==> src/rtl/dmem_pkg.sv <==
// Shared definitions for the IITB RISC data memory: FSM state encoding and
// Write_Read polarity constants also used by the pipeline control.
package dmem_pkg;

  typedef enum logic {
    ST_CLEAR = 1'b0,
    ST_IDLE  = 1'b1
  } dmem_state_e;

  localparam logic MEM_WRITE = 1'b1;
  localparam logic MEM_READ  = 1'b0;

endpackage

==> src/rtl/dmem_clear_ctrl.sv <==
// Post-reset clear sequencer: sweeps every word once, then opens the request
// port. Busy and Req_Ready are registered copies of the next state.
module dmem_clear_ctrl
  import dmem_pkg::*;
#(
  parameter int DEPTH = 16,
  parameter int CNT_W = 4
) (
  input  logic             Clock,
  input  logic             Reset,
  output logic             Busy,
  output logic             Req_Ready,
  output logic [CNT_W-1:0] Clear_Addr,
  output logic             Clear_We
);

  localparam logic [CNT_W-1:0] LAST_IDX = CNT_W'(DEPTH - 1);

  dmem_state_e      state_r, state_s;
  logic [CNT_W-1:0] cnt_r, cnt_s;
  logic             busy_r, ready_r;

  // State, counter and registered status flags
  always_ff @(posedge Clock or posedge Reset) begin
    if (Reset) begin
      state_r <= ST_CLEAR;
      cnt_r   <= {CNT_W{1'b0}};
      busy_r  <= 1'b1;
      ready_r <= 1'b0;
    end else begin
      state_r <= state_s;
      cnt_r   <= cnt_s;
      busy_r  <= (state_s == ST_CLEAR);
      ready_r <= (state_s == ST_IDLE);
    end
  end

  // Next-state and next-count logic
  always_comb begin
    state_s = state_r;
    cnt_s   = cnt_r;
    case (state_r)
      ST_CLEAR: begin
        if (cnt_r == LAST_IDX) begin
          state_s = ST_IDLE;
          cnt_s   = {CNT_W{1'b0}};
        end else begin
          state_s = ST_CLEAR;
          cnt_s   = cnt_r + CNT_W'(1);
        end
      end
      ST_IDLE: begin
        state_s = ST_IDLE;
        cnt_s   = {CNT_W{1'b0}};
      end
      default: begin
        state_s = ST_CLEAR;
        cnt_s   = {CNT_W{1'b0}};
      end
    endcase
  end

  assign Busy       = busy_r;
  assign Req_Ready  = ready_r;
  assign Clear_Addr = cnt_r;
  assign Clear_We   = busy_r;

endmodule

==> src/rtl/data_memory_sync.sv <==
// Clocked data memory for the memory stage: valid/ready requests, byte-lane
// writes, one-cycle read latency and out-of-range flagging.
module data_memory_sync
  import dmem_pkg::*;
#(
  parameter int DATA_WIDTH = 16,
  parameter int ADDR_WIDTH = 16,
  parameter int DEPTH      = 16
) (
  input  logic                    Clock,
  input  logic                    Reset,
  input  logic                    Req_Valid,
  output logic                    Req_Ready,
  input  logic                    Write_Read,
  input  logic [ADDR_WIDTH-1:0]   Address,
  input  logic [DATA_WIDTH-1:0]   Write_Data,
  input  logic [DATA_WIDTH/8-1:0] Byte_Enable,
  output logic                    Read_Valid,
  output logic [DATA_WIDTH-1:0]   Read_Data,
  output logic                    Addr_Error,
  output logic                    Busy
);

  localparam int                  LANES   = DATA_WIDTH / 8;
  localparam int                  CNT_W   = (DEPTH > 1) ? $clog2(DEPTH) : 1;
  localparam logic [ADDR_WIDTH:0] DEPTH_W = (ADDR_WIDTH + 1)'(DEPTH);

  logic [DATA_WIDTH-1:0] mem_r [DEPTH];
  logic [DATA_WIDTH-1:0] read_data_r, wr_word_s;
  logic                  read_valid_r, addr_error_r;
  logic                  accept_s, in_range_s, is_write_s, clear_we_s;
  logic [CNT_W-1:0]      word_idx_s, clear_addr_s;

  dmem_clear_ctrl #(
    .DEPTH (DEPTH),
    .CNT_W (CNT_W)
  ) u_clear_ctrl (
    .Clock      (Clock),
    .Reset      (Reset),
    .Busy       (Busy),
    .Req_Ready  (Req_Ready),
    .Clear_Addr (clear_addr_s),
    .Clear_We   (clear_we_s)
  );

  // Full-width compare so upper address bits can never alias into the array
  assign in_range_s = ({1'b0, Address} < DEPTH_W);
  assign accept_s   = Req_Valid & Req_Ready;
  assign is_write_s = (Write_Read == MEM_WRITE);
  assign word_idx_s = Address[CNT_W-1:0];

  // Byte-lane merge of store data into the currently stored word
  always_comb begin
    wr_word_s = mem_r[word_idx_s];
    for (int i = 0; i < LANES; i++) begin
      if (Byte_Enable[i]) begin
        wr_word_s[8*i +: 8] = Write_Data[8*i +: 8];
      end else begin
        wr_word_s[8*i +: 8] = mem_r[word_idx_s][8*i +: 8];
      end
    end
  end

  // Storage array: clear sweep has priority, then accepted in-range stores
  always_ff @(posedge Clock) begin
    if (clear_we_s) begin
      mem_r[clear_addr_s] <= {DATA_WIDTH{1'b0}};
    end else if (accept_s && is_write_s && in_range_s) begin
      mem_r[word_idx_s] <= wr_word_s;
    end
  end

  // Read result register and one-cycle status pulses
  always_ff @(posedge Clock or posedge Reset) begin
    if (Reset) begin
      read_valid_r <= 1'b0;
      addr_error_r <= 1'b0;
      read_data_r  <= {DATA_WIDTH{1'b0}};
    end else begin
      read_valid_r <= accept_s & ~is_write_s;
      addr_error_r <= accept_s & ~in_range_s;
      if (accept_s && !is_write_s) begin
        read_data_r <= in_range_s ? mem_r[word_idx_s] : {DATA_WIDTH{1'b0}};
      end
    end
  end

  assign Read_Valid = read_valid_r;
  assign Read_Data  = read_data_r;
  assign Addr_Error = addr_error_r;

endmodule

==> config.mk <==
export PLATFORM = asap7
export DESIGN_NAME = data_memory_sync
export DESIGN_NICKNAME = d
export VERILOG_FILES = /design/src/rtl/dmem_pkg.sv /design/src/rtl/dmem_clear_ctrl.sv /design/src/rtl/data_memory_sync.sv
export SDC_FILE = /design/constraint.sdc
export NUM_CORES = 1
export LEC_CHECK = 0
export BUFFER_PORTS_ARGS = -buffer_cell BUFx3_ASAP7_75t_R
export CAP_MARGIN = 20
export CELL_PAD_IN_SITES_DETAIL_PLACEMENT = 0
export CELL_PAD_IN_SITES_GLOBAL_PLACEMENT = 1
export CORE_MARGIN = 2
export CORE_UTILIZATION = 47
export CORNER = BC
export CTS_CLUSTER_SIZE = 16
export DETAILED_ROUTE_END_ITERATION = 6
export GPL_ROUTABILITY_DRIVEN = 1
export PLACE_DENSITY_LB_ADDON = 0.25
export SLEW_MARGIN = 20
export SYNTH_ARGS = -nofsm -noshare
export SYNTH_HDL_FRONTEND = slang
export SYNTH_SLANG_ARGS = --single-unit
==> constraint.sdc <==
# times in ps, capacitances in fF
create_clock -name Clock -period 250 [get_ports Clock]
set_input_delay 25 -clock Clock [delete_from_list [all_inputs] [get_ports Clock]]
set_output_delay 25 -clock Clock [all_outputs]
set_load 1 [all_outputs]
==> Implementation_results.wiki, run 1 <==
{| class="wikitable"
! Metric !! Value
|-
| Share of final-layout standard cells stronger than drive strength 1 || 0.3594
|-
| Leakage Power || between 0.15 and 0.2 uW
|-
| CP max FO || 25
|-
| Number of distinct library cells after synthesis || 38
|-
| Number of max-cap violations || 0
|-
| Ports || 58
|-
| DRC violations left || 0
|-
| Layout Skew || around 7.2 ps
|-
| Hold WS || between 2 and 2.5 ps
|-
| Delay of the slowest critical-path stage || 51 ps
|-
| I/O Buffers || 57
|-
| Maximum level of the CTS H-tree || 1
|-
| Share of the clock period used by the worst path || 0.9931
|-
| Post-synth ARST share || 0.08571
|-
| Combined global-route utilization of all metal layers || 0.1052
|-
| Post-Synthesis Mean Instance Area || 0.1301 um^2
|-
| Final setup fails || 0
|-
| Critical path launch point type || register
|-
| Count of clock tree sinks || 280
|-
| Sum Neg Setup Slack || 0 ps
|-
| Total half-perimeter wirelength after legalization and detailed placement || 4132 um
|-
| Post-route standard cell area excluding fillers || around 240 um^2
|-
| Total detailed-routing wirelength || a little under 6000 um
|-
| Critical Path RT || around 310 ps
|-
| Dominant cells by area after synthesis || DFFHQNx1_ASAP7_75t_R 34%, AO22x1_ASAP7_75t_R 12%, OA21x2_ASAP7_75t_R 10%, INVx1_ASAP7_75t_R 5.9%, AND2x2_ASAP7_75t_R 4.3%
|-
| Number of buffers created by CTS || 21
|-
| Initial standard-cell utilization of the core || 0.4774
|-
| Hold Crit Class || in2async
|-
| Synth Flop Type || DFFHQNx1_ASAP7_75t_R
|-
| Chip Height || 25.58 um
|-
| CP endpoint kind || register
|-
| Sequential element share of the synthesized area || 0.3827
|-
| Count of nets after finishing || 1811
|-
| Crit path time final || 248.3 ps
|-
| Number of design-rule violations left by the first detailed-router iteration || about 420
|-
| Run status || finished clean
|-
| Max-slew violation count || 0
|-
| Critical path type || reg2reg
|-
| Cell count after synthesis || 1682
|-
| Worst path arrival time || between 300 and 400 ps
|-
| Post-route antenna net violation count || 0
|-
| Maximum vdd drop || between 9 and 10 mV
|-
| Area growth from synthesis to final layout || 8.482%
|-
| Max stage delay cell, worst path || DFFASRHQNx1_ASAP7_75t_R
|-
| RSZ-0062 raised after global routing || no
|-
| Total global routing overflow || 0
|-
| Wire per inst || about 3 um
|-
| Die span in x || 25.58 um
|-
| Number of buffers inserted by post-CTS setup repair || 0
|-
| Core region area || around 460 um^2
|-
| Via count of the routed design || 16570
|-
| FF+latch count, synth || 280
|-
| Upper clock frequency limit || approximately 4000 MHz
|-
| Initial DRT Pass Iterations || 4
|-
| Via count of the first global-routing pass || 14410
|-
| Power per cell area || about 14000 nW/um^2
|-
| Slew margin rel. || 0.5110
|-
| Clock insertion delay at the later pin of the skew report || 70 ps
|-
| Final weighted congestion of routability-driven global placement || roughly 0.60
|-
| M4 Wirelength || approximately 510 um
|-
| Clock Pin Slew Worst Setup and Hold Paths || 14 ps
|-
| Crit-path cells || INVx4 > AND4x2 > BUFx6f > AND5x2 > NOR2x1 > AO22x1
|-
| M3 WL post-DR || 2930 um
|-
| Pin count of the biggest net entering global routing || 37
|-
| CTS tree || done
|-
| Synthesized cell area || 218.8 um^2
|-
| Maximum count of clock buffers along a single path || 3
|-
| Die area || 654.2 um^2
|-
| Count of yosys warnings during synthesis || 1
|-
| Clock root buffer || BUFx8_ASAP7_75t_R
|-
| Routed length on M2 || 2301 um
|-
| Global-route wire length before repair || approximately 8600 um
|-
| Cell type with the highest aggregate area in the netlist || DFFHQNx1_ASAP7_75t_R
|-
| Number of placement rows || slightly below 80
|-
| Worst Tran Pin Value || 156.5 ps
|-
| Average via count per standard cell || around 8.6
|-
| Area after detailed placement || roughly 230 um^2
|-
| Antenna diode count || 0
|-
| Top-area cell type share of the netlist area || 0.3411
|-
| Hold violation total from the final report || 0
|}
==> layout by cell type (no fill, tap or decap), drive strengths merged, types with 9 or more instances in the layout <==
cell type  instances
INV              296
DFFHQN           256
OA21             220
AO22             215
BUF              215
AND2             107
AO21              96
NAND2             45
AO32              41
OA211             34
AOI22             32
AOI221            32
AND3              27
NOR2              26
DFFASRHQN         24
TIEHI             24
OR3               19
OAI22             16
AO221             16
AND5              12
OR2                9
==> registers in the layout, summed over array words and instances (netlist names) <==
name	count
u_clear_ctrl.state_r	1
Read_Data	16
u_clear_ctrl.Clear_Addr	4
Read_Valid	1
Addr_Error	1
u_clear_ctrl.Busy	1
mem_r	256
==> critical path, delay by kind of cell, from the launching register on <==
family / cells / cell delay [ps]
AOI/OAI and AO/OA: 1 / 30
buffers and inverters: 2 / 31
DFF: 1 / 51
and+or+nand+nor: 3 / 117
==> cell type report <==
class	count	area, um^2
fill	2384	221.0
multi-input combinational	962	110.3
sequential	280	83.75
timing repair buffer	188	17.66
inverter	296	13.01
clock buffer	27	6.736
tap	158	4.607
tie	24	1.050
clock inverter	1	0.3208
==> metal layers <==
metal	global-route usage	share of wire
M7	0	0
M6	0	0
M5	0.01851	0.030
M4	0.01444	0.085
M3	0.2215	0.50
M2	0.2536	0.39
==> final timing paths <==
kind	from	to	slack, ps	depth (start not counted)
setup / recovery	u_clear_ctrl.state_r	mem_r[11][14]	2	6
hold / removal	Reset	Addr_Error	2	3
max in group asynchronous	Reset	u_clear_ctrl.Busy	191	3
min in group Clock	Write_Data[2]	mem_r[15][2]	2	5
setup reg to reg	u_clear_ctrl.state_r	mem_r[11][14]	2	6
hold reg to reg	Read_Data[10]	Read_Data[10]	39	1
==> where the power goes <==
part / switching [uW] / internal [uW] / leakage [uW]
clock network: 635 / 745 / 0.00668
registers: 0.201 / 1630 / 0.0447
logic: 213 / 147 / 0.101
==> through the flow <==
step / cells / utilization / setup WS, ps / total power, uW
CTS: 1935 / 0.5176 / 8.773 / 3373
floorplan: 1705 / - / 18.52 / 1945
finish: 1936 / 0.5178 / 1.730 / 3370
global placement: 1879 / 0.4977 / 8.859 / 2028
detailed placement: 1879 / 0.4977 / 3.816 / 2028
global route: 1936 / 0.5178 / 1.350 / 3434
==> Yosys cell counts, drive strengths merged (19+ instances only) <==
cell / n
INV: 296
DFFHQN: 256
OA21: 220
AO22: 215
BUF: 143
AND2: 107
AO21: 96
NAND2: 45
AO32: 41
OA211: 34
AOI221: 32
AOI22: 32
AND3: 27
NOR2: 26
DFFASRHQN: 24
OR3: 19
==> cells by family (layout without fill, tap and decap cells) <==
family          after synthesis  after routing  share of synthesized area
compound gates              703            703                     0.3843
xor+xnor                      1              1                  0.0007329
buf+inv                     439            512                     0.1135
flops                       280            280                     0.3827
other cells                   1             24                  0.0001999
simple gates                258            258                     0.1186
==> repair_timing <==
item,CTS,global route
hold buffers,28,1
endpoints found under the setup margin,0,2
hold endpoints to repair,65,1
resized for setup,0,1
(Power assumes the default switching activity.)
==> inputs of run 2 (changes only) <==
--- a/config.mk
+++ b/config.mk
@@ -15,6 +15,7 @@
 export CTS_CLUSTER_SIZE = 16
 export DETAILED_ROUTE_END_ITERATION = 6
 export GPL_ROUTABILITY_DRIVEN = 1
+export HOLD_SLACK_MARGIN = 6.0
 export PLACE_DENSITY_LB_ADDON = 0.25
 export SLEW_MARGIN = 20
 export SYNTH_ARGS = -nofsm -noshare
==> run 2 against run 1 <==
Effect of this change:
- critical path type unchanged
- sequential share of layout area is 0.11 points lower
- power is essentially flat
- first-iteration DRC count rose by 0.47%
==> Implementation_results.wiki, run 2 (synthesized netlist as in run 1, its figures left out) <==
{| class="wikitable"
! Metric !! Value
|-
| Clock root buffer || BUFx8_ASAP7_75t_R
|-
| Die span in x || ~26 um
|-
| Crit path time final || 246.3 ps
|-
| Run status || finished clean
|-
| Combined global-route utilization of all metal layers || 0.1053
|-
| Max stage delay cell, worst path || DFFASRHQNx1_ASAP7_75t_R
|-
| Antenna diode count || 0
|-
| Layout Skew || between 7 and 8 ps
|-
| Number of design-rule violations left by the first detailed-router iteration || ~430
|-
| Net switching fraction of the power || 0.2515
|-
| Leakage Power || between 0.15 and 0.2 uW
|-
| Worst Tran Pin Value || between 150 and 200 ps
|-
| Number of max-cap violations || 0
|-
| Power per cell area || between 10000 and 15000 nW/um^2
|-
| Total detailed-routing wirelength || between 5000 and 6000 um
|-
| Average via count per standard cell || around 8.5
|-
| Clock insertion delay at the later pin of the skew report || 70 ps
|-
| Initial standard-cell utilization of the core || 0.4774
|-
| CTS tree || done
|-
| Total global routing overflow || 0
|-
| Pin count of the biggest net entering global routing || 37
|-
| Crit-path cells || INVx4 > AND4x2 > BUFx6f > AND5x2 > NOR2x1 > AO22x1
|-
| M3 WL post-DR || 2927 um
|-
| Die area || 654.2 um^2
|-
| Slew margin rel. || 0.5069
|-
| CP max FO || 25
|-
| Most common cell after layout, fill and taps aside || INVx1_ASAP7_75t_R
|-
| Critical path type || reg2reg
|-
| Commonest non-fill, non-tap cells in the layout || 294 x INVx1_ASAP7_75t_R, 256 x DFFHQNx1_ASAP7_75t_R, 220 x OA21x2_ASAP7_75t_R, 197 x AO22x1_ASAP7_75t_R, 131 x BUFx3_ASAP7_75t_R
|-
| Core region area || ~460 um^2
|-
| Minimum setup slack among reg-to-reg paths || about 3.7 ps
|-
| Count of filler cells inserted in the layout || 2377
|-
| Delay of the slowest critical-path stage || roughly 50 ps
|-
| Register with the most flip-flops || mem_r
|-
| Post-route antenna net violation count || 0
|-
| Upper clock frequency limit || about 4100 MHz
|-
| M4 routing resource usage after global routing || 0.01438
|-
| M4 Wirelength || 507 um
|-
| Final setup fails || 0
|-
| Core occupancy in the finished layout || 0.5194
|-
| RSZ-0062 raised after global routing || no
|-
| Chip Height || 25.58 um
|-
| DRC violations left || 0
|-
| Critical Path RT || between 300 and 400 ps
|-
| Sum Neg Setup Slack || 0 ps
|-
| Share of total power in sequential cells || 0.483
|-
| Count of nets after finishing || approximately 1800
|-
| Share of final-layout standard cells stronger than drive strength 1 || 0.3630
|-
| Total half-perimeter wirelength after legalization and detailed placement || 4132 um
|-
| Count of clock tree sinks || 280
|-
| Largest delay share family, worst path || simple AND/OR/NAND/NOR gates
|-
| Clock network fraction of design power || 0.409
|-
| Initial DRT Pass Iterations || 4
|-
| Clock Pin Slew Worst Setup and Hold Paths || ~15 ps
|-
| Gr busiest metal || M2
|-
| Global-route wire length before repair || between 8000 and 9000 um
|-
| Ports || between 50 and 60
|-
| Total power of the final layout || around 3400 uW
|-
| GR M2 Demand/Resource || 0.2538
|-
| Maximum vdd drop || slightly below 10 mV
|-
| Area growth from synthesis to final layout || 8.815%
|-
| Number of buffers inserted by post-CTS setup repair || 0
|-
| M3 Usage GRT || 0.2219
|-
| Hold WS || roughly 9.9 ps
|-
| I/O Buffers || between 50 and 60
|-
| Number of placement rows || about 80
|-
| WP buf/inv || 2
|-
| Critical path launch point type || register
|-
| Combinational share of power || 0.108
|-
| Worst path arrival time || slightly above 300 ps
|-
| Max-slew violation count || 0
|-
| Hold Crit Class || in2reg
|-
| Largest register FFs || 256
|-
| Maximum count of clock buffers along a single path || 3
|-
| Int Power || around 2500 uW
|-
| Maximum level of the CTS H-tree || 1
|-
| Routed length on M2 || 2306 um
|-
| Wire per inst || 3.044 um
|-
| CP endpoint kind || register
|-
| Switching Power || between 800 and 900 uW
|-
| Final weighted congestion of routability-driven global placement || about 0.6
|-
| Via count of the first global-routing pass || 14450
|-
| Via count of the routed design || between 15000 and 20000
|-
| Share of the clock period used by the worst path || 0.9852
|-
| Hold violation total from the final report || 0
|-
| Number of buffers created by CTS || 21
|}
[run 2: power by group through the flow]
stage               combinational, uW  clock [uW]  sequential [uW]
finish                            363        1380             1630
global route                      375        1430             1630
CTS                               362        1380             1630
detailed placement                348           0             1680
global placement                  348           0             1680
floorplan                         265           0             1680
[run 2: path summary, 6_finish.rpt]
| kind | from | to | cells past startpoint |
|---|---|---|---|
| min in group asynchronous | Reset | Addr_Error | 4 |
| min reg2reg | Read_Data[10] | Read_Data[10] | 1 |
| max | u_clear_ctrl.state_r | mem_r[11][14] | 6 |
| max in group asynchronous | Reset | u_clear_ctrl.Busy | 4 |
| max reg2reg | u_clear_ctrl.state_r | mem_r[11][14] | 6 |
| min | Write_Data[7] | mem_r[14][7] | 6 |
[run 2: layer usage]
layer / part of all wire / up-vias
M1: - / 6070
M2: 0.39 / 9383
M3: 0.49 / 1039
M4: 0.086 / 110
M5: 0.031 / 0
M6: 0 / 0
M7: 0 / -
[run 2: worst reg2reg max path: stages (launching register included)]
cell and delay, ps:
DFFASRHQNx1_ASAP7_75t_R 50, INVx4_ASAP7_75t_R 10, AND4x2_ASAP7_75t_R 29, BUFx6f_ASAP7_75t_R 22, AND5x2_ASAP7_75t_R 50, NOR2x1_ASAP7_75t_R 45
AO22x1_ASAP7_75t_R 33
[run 2: timing repair]
action,in CTS,in global routing
endpoints found under the hold margin,72,0
endpoints found under the setup margin,0,2
resized for setup,0,1
hold buffers,39,0
[run 2: final cells by class]
| cell class | instances | area, um^2 | area share |
|---|---|---|---|
| Inverter | 296 | 13.01 | 0.05462 |
| Clock inverter | 1 | 0.3208 | 0.001347 |
| Tap cell | 158 | 4.607 | 0.01935 |
| Timing Repair Buffer | 198 | 18.39 | 0.07721 |
| Sequential cell | 280 | 83.75 | 0.3517 |
| Tie cell | 24 | 1.050 | 0.004409 |
| Clock buffer | 27 | 6.736 | 0.02829 |
| Multi-Input combinational cell | 962 | 110.3 | 0.4631 |
[run 2: metrics by stage]
stage / cells / cell area (um^2) / setup slack [ps]
6_report: 1946 / 238.1 / 3.703
5_1_grt: 1946 / 238.1 / 1.425
4_1_cts: 1946 / 238.1 / 8.773
3_5_place_dp: 1879 / 228.2 / 3.816
3_3_place_gp: 1879 / 228.2 / 8.859
2_1_floorplan: 1705 / 219.8 / 18.52
==> inputs of run 3 (changes only) <==
--- a/config.mk
+++ b/config.mk
@@ -12,6 +12,7 @@
 export CORE_MARGIN = 2
 export CORE_UTILIZATION = 47
 export CORNER = BC
+export CTS_BUF_LIST = BUFx4_ASAP7_75t_R BUFx8_ASAP7_75t_R
 export CTS_CLUSTER_SIZE = 16
 export DETAILED_ROUTE_END_ITERATION = 6
 export GPL_ROUTABILITY_DRIVEN = 1
==> run 3 against run 2 <==
Effect of this change:
- final cell count rose by 1.3%
- combinational power barely moved
- first-iteration DRC count fell by 11%
- critical endpoint is now mem_r[15][10]
- largest cell class unchanged
- largest power group unchanged
==> Implementation_results.wiki, run 3 (synthesized netlist as in run 1, its figures left out) <==
{| class="wikitable"
! Metric !! Value
|-
| Most common cell after layout, fill and taps aside || INVx1_ASAP7_75t_R
|-
| Worst Tran Pin Value || about 160 ps
|-
| Antenna diode count || 0
|-
| Slew margin rel. || 0.5027
|-
| Count of filler cells inserted in the layout || about 2400
|-
| Upper clock frequency limit || slightly above 4000 MHz
|-
| Combined global-route utilization of all metal layers || 0.1068
|-
| Run status || finished clean
|-
| Max stage delay cell, worst path || DFFASRHQNx1_ASAP7_75t_R
|-
| I/O Buffers || 57
|-
| CTS tree || done
|-
| Post-Layout Cell Count || just under 2000
|-
| WP buf/inv || 2
|-
| Net switching fraction of the power || 0.2451
|-
| Final setup fails || 0
|-
| Layout Skew || around 4.5 ps
|-
| Wire per inst || approximately 3.0 um
|-
| Worst Setup Slack post-DPL || about 3.8 ps
|-
| Maximum level of the CTS H-tree || 2
|-
| Crit path time final || roughly 240 ps
|-
| Clock Pin Slew Worst Setup and Hold Paths || 12 ps
|-
| Total detailed-routing wirelength || 5971 um
|-
| Maximum vdd drop || between 7 and 8 mV
|-
| Largest delay share family, worst path || simple AND/OR/NAND/NOR gates
|-
| Leakage Power || around 0.15 uW
|-
| CP max FO || 16
|-
| Number of design-rule violations left by the first detailed-router iteration || 378
|-
| Number of placement rows || slightly below 80
|-
| Initial standard-cell utilization of the core || 0.4774
|-
| Final weighted congestion of routability-driven global placement || ~0.6
|-
| Critical path type || reg2reg
|-
| Sum Neg Setup Slack || 0 ps
|-
| Core region area || 458.4 um^2
|-
| Clock insertion delay at the later pin of the skew report || between 60 and 70 ps
|-
| Reg area || approximately 84 um^2
|-
| Commonest non-fill, non-tap cells in the layout || 294 x INVx1_ASAP7_75t_R, 256 x DFFHQNx1_ASAP7_75t_R, 220 x OA21x2_ASAP7_75t_R, 197 x AO22x1_ASAP7_75t_R, 131 x BUFx3_ASAP7_75t_R
|-
| Global-route wire length before repair || roughly 8700 um
|-
| Count of nets after finishing || between 1500 and 2000
|-
| Total global routing overflow || 0
|-
| Die span in x || about 26 um
|-
| RSZ-0062 raised after global routing || no
|-
| Hold Crit Class || in2async
|-
| Initial DRT Pass Iterations || 4
|-
| CP endpoint kind || register
|-
| Number of max-cap violations || 0
|-
| Share of final-layout standard cells stronger than drive strength 1 || 0.3712
|-
| Area of the multi-input gates || about 110 um^2
|-
| Via count of the first global-routing pass || roughly 15000
|-
| Power per cell area || around 14000 nW/um^2
|-
| Crit-path cells || INVx4 > AND4x2 > BUFx3 > AND5x1 > NOR2x1 > AO32x1
|-
| Clock root buffer || BUFx8_ASAP7_75t_R
|-
| Worst path arrival time || around 300 ps
|-
| Clock network fraction of design power || 0.426
|-
| Chip Height || about 26 um
|-
| Placed cells || approximately 1900
|-
| Via count of the routed design || roughly 17000
|-
| Hold violation total from the final report || 0
|-
| Pin count of the biggest net entering global routing || 37
|-
| Average via count per standard cell || roughly 8.5
|-
| Switching Power || approximately 850 uW
|-
| Delay of the slowest critical-path stage || ~50 ps
|-
| Register with the most flip-flops || mem_r
|-
| Die area || roughly 650 um^2
|-
| DRC violations left || 0
|-
| Critical Path RT || 310 ps
|-
| Int Power || around 2600 uW
|-
| Number of buffers inserted by post-CTS setup repair || 0
|-
| Count of clock tree sinks || 280
|-
| Combinational share of power || 0.104
|-
| Maximum count of clock buffers along a single path || 3
|-
| Ports || 58
|-
| Max-slew violation count || 0
|-
| Number of buffers created by CTS || 35
|-
| Critical path launch point type || register
|-
| Largest register FFs || ~260
|-
| Final critical-path setup slack || ~7.3 ps
|-
| Total half-perimeter wirelength after legalization and detailed placement || 4132 um
|-
| Share of total power in sequential cells || 0.470
|-
| Area growth from synthesis to final layout || 9.361%
|-
| Share of the clock period used by the worst path || 0.9709
|-
| Post-route antenna net violation count || 0
|}
[run 3: per-layer routing]
| layer | share of wire | routed length [um] | global-route usage |
|---|---|---|---|
| M4 | 0.092 | 548 | 0.01947 |
| M7 | 0 | 0 | 0 |
| M5 | 0.031 | 187 | 0.02180 |
| M3 | 0.49 | 2925 | 0.2211 |
| M2 | 0.39 | 2310 | 0.2550 |
| M6 | 0 | 0 | 0 |
[run 3: final cells by class]
| cell class | instances | share of cell area |
|---|---|---|
| tie | 24 | 0.004387 |
| clock buffer | 51 | 0.03424 |
| clock inverter | 5 | 0.001401 |
| timing repair buffer | 195 | 0.07591 |
| multi-input combinational | 962 | 0.4605 |
| inverter | 296 | 0.05434 |
| tap | 158 | 0.01925 |
| sequential | 280 | 0.3499 |
[run 3: tightest hold or removal path: cells and delay by family]
family / cells / cell delay, ps
buffers and inverters: 3 / 78
[run 3: stage by stage]
step                cell area, um^2  utilization  power (uW)  hold WS [ps]
finish                        239.3       0.5220        3467         9.185
global route                  239.3       0.5220        3540         7.016
CTS                           239.3       0.5220        3473         6.060
detailed placement            228.2       0.4977        2028         38.64
global placement              228.2       0.4977        2028         38.69
floorplan                     219.8            -        1945         37.34
[run 3: final timing paths]
kind | from | to | slack [ps] | cells after the start
max | u_clear_ctrl.state_r | mem_r[15][10] | 7 | 6
min | Reset | u_clear_ctrl.Clear_Addr[0] | 9 | 3
max reg2reg | u_clear_ctrl.state_r | mem_r[15][10] | 7 | 6
min reg2reg | Read_Data[10] | Read_Data[10] | 39 | 1
max in group asynchronous | Reset | u_clear_ctrl.Busy | 184 | 3
min in group Clock | Write_Data[14] | mem_r[14][14] | 9 | 4
[run 3: power by group through the flow]
stage / clock network (uW) / logic, uW / registers [uW]
finish: 1480 / 362 / 1630
global route: 1540 / 374 / 1630
CTS: 1480 / 361 / 1630
detailed placement: 0 / 348 / 1680
global placement: 0 / 348 / 1680
floorplan: 0 / 265 / 1680
[run 3: repair_timing]
| item | 4_1_cts | 5_1_grt |
|---|---|---|
| hold endpoints to repair | 70 | 0 |
| hold buffers | 36 | 0 |
| gates resized for setup | 0 | 0 |
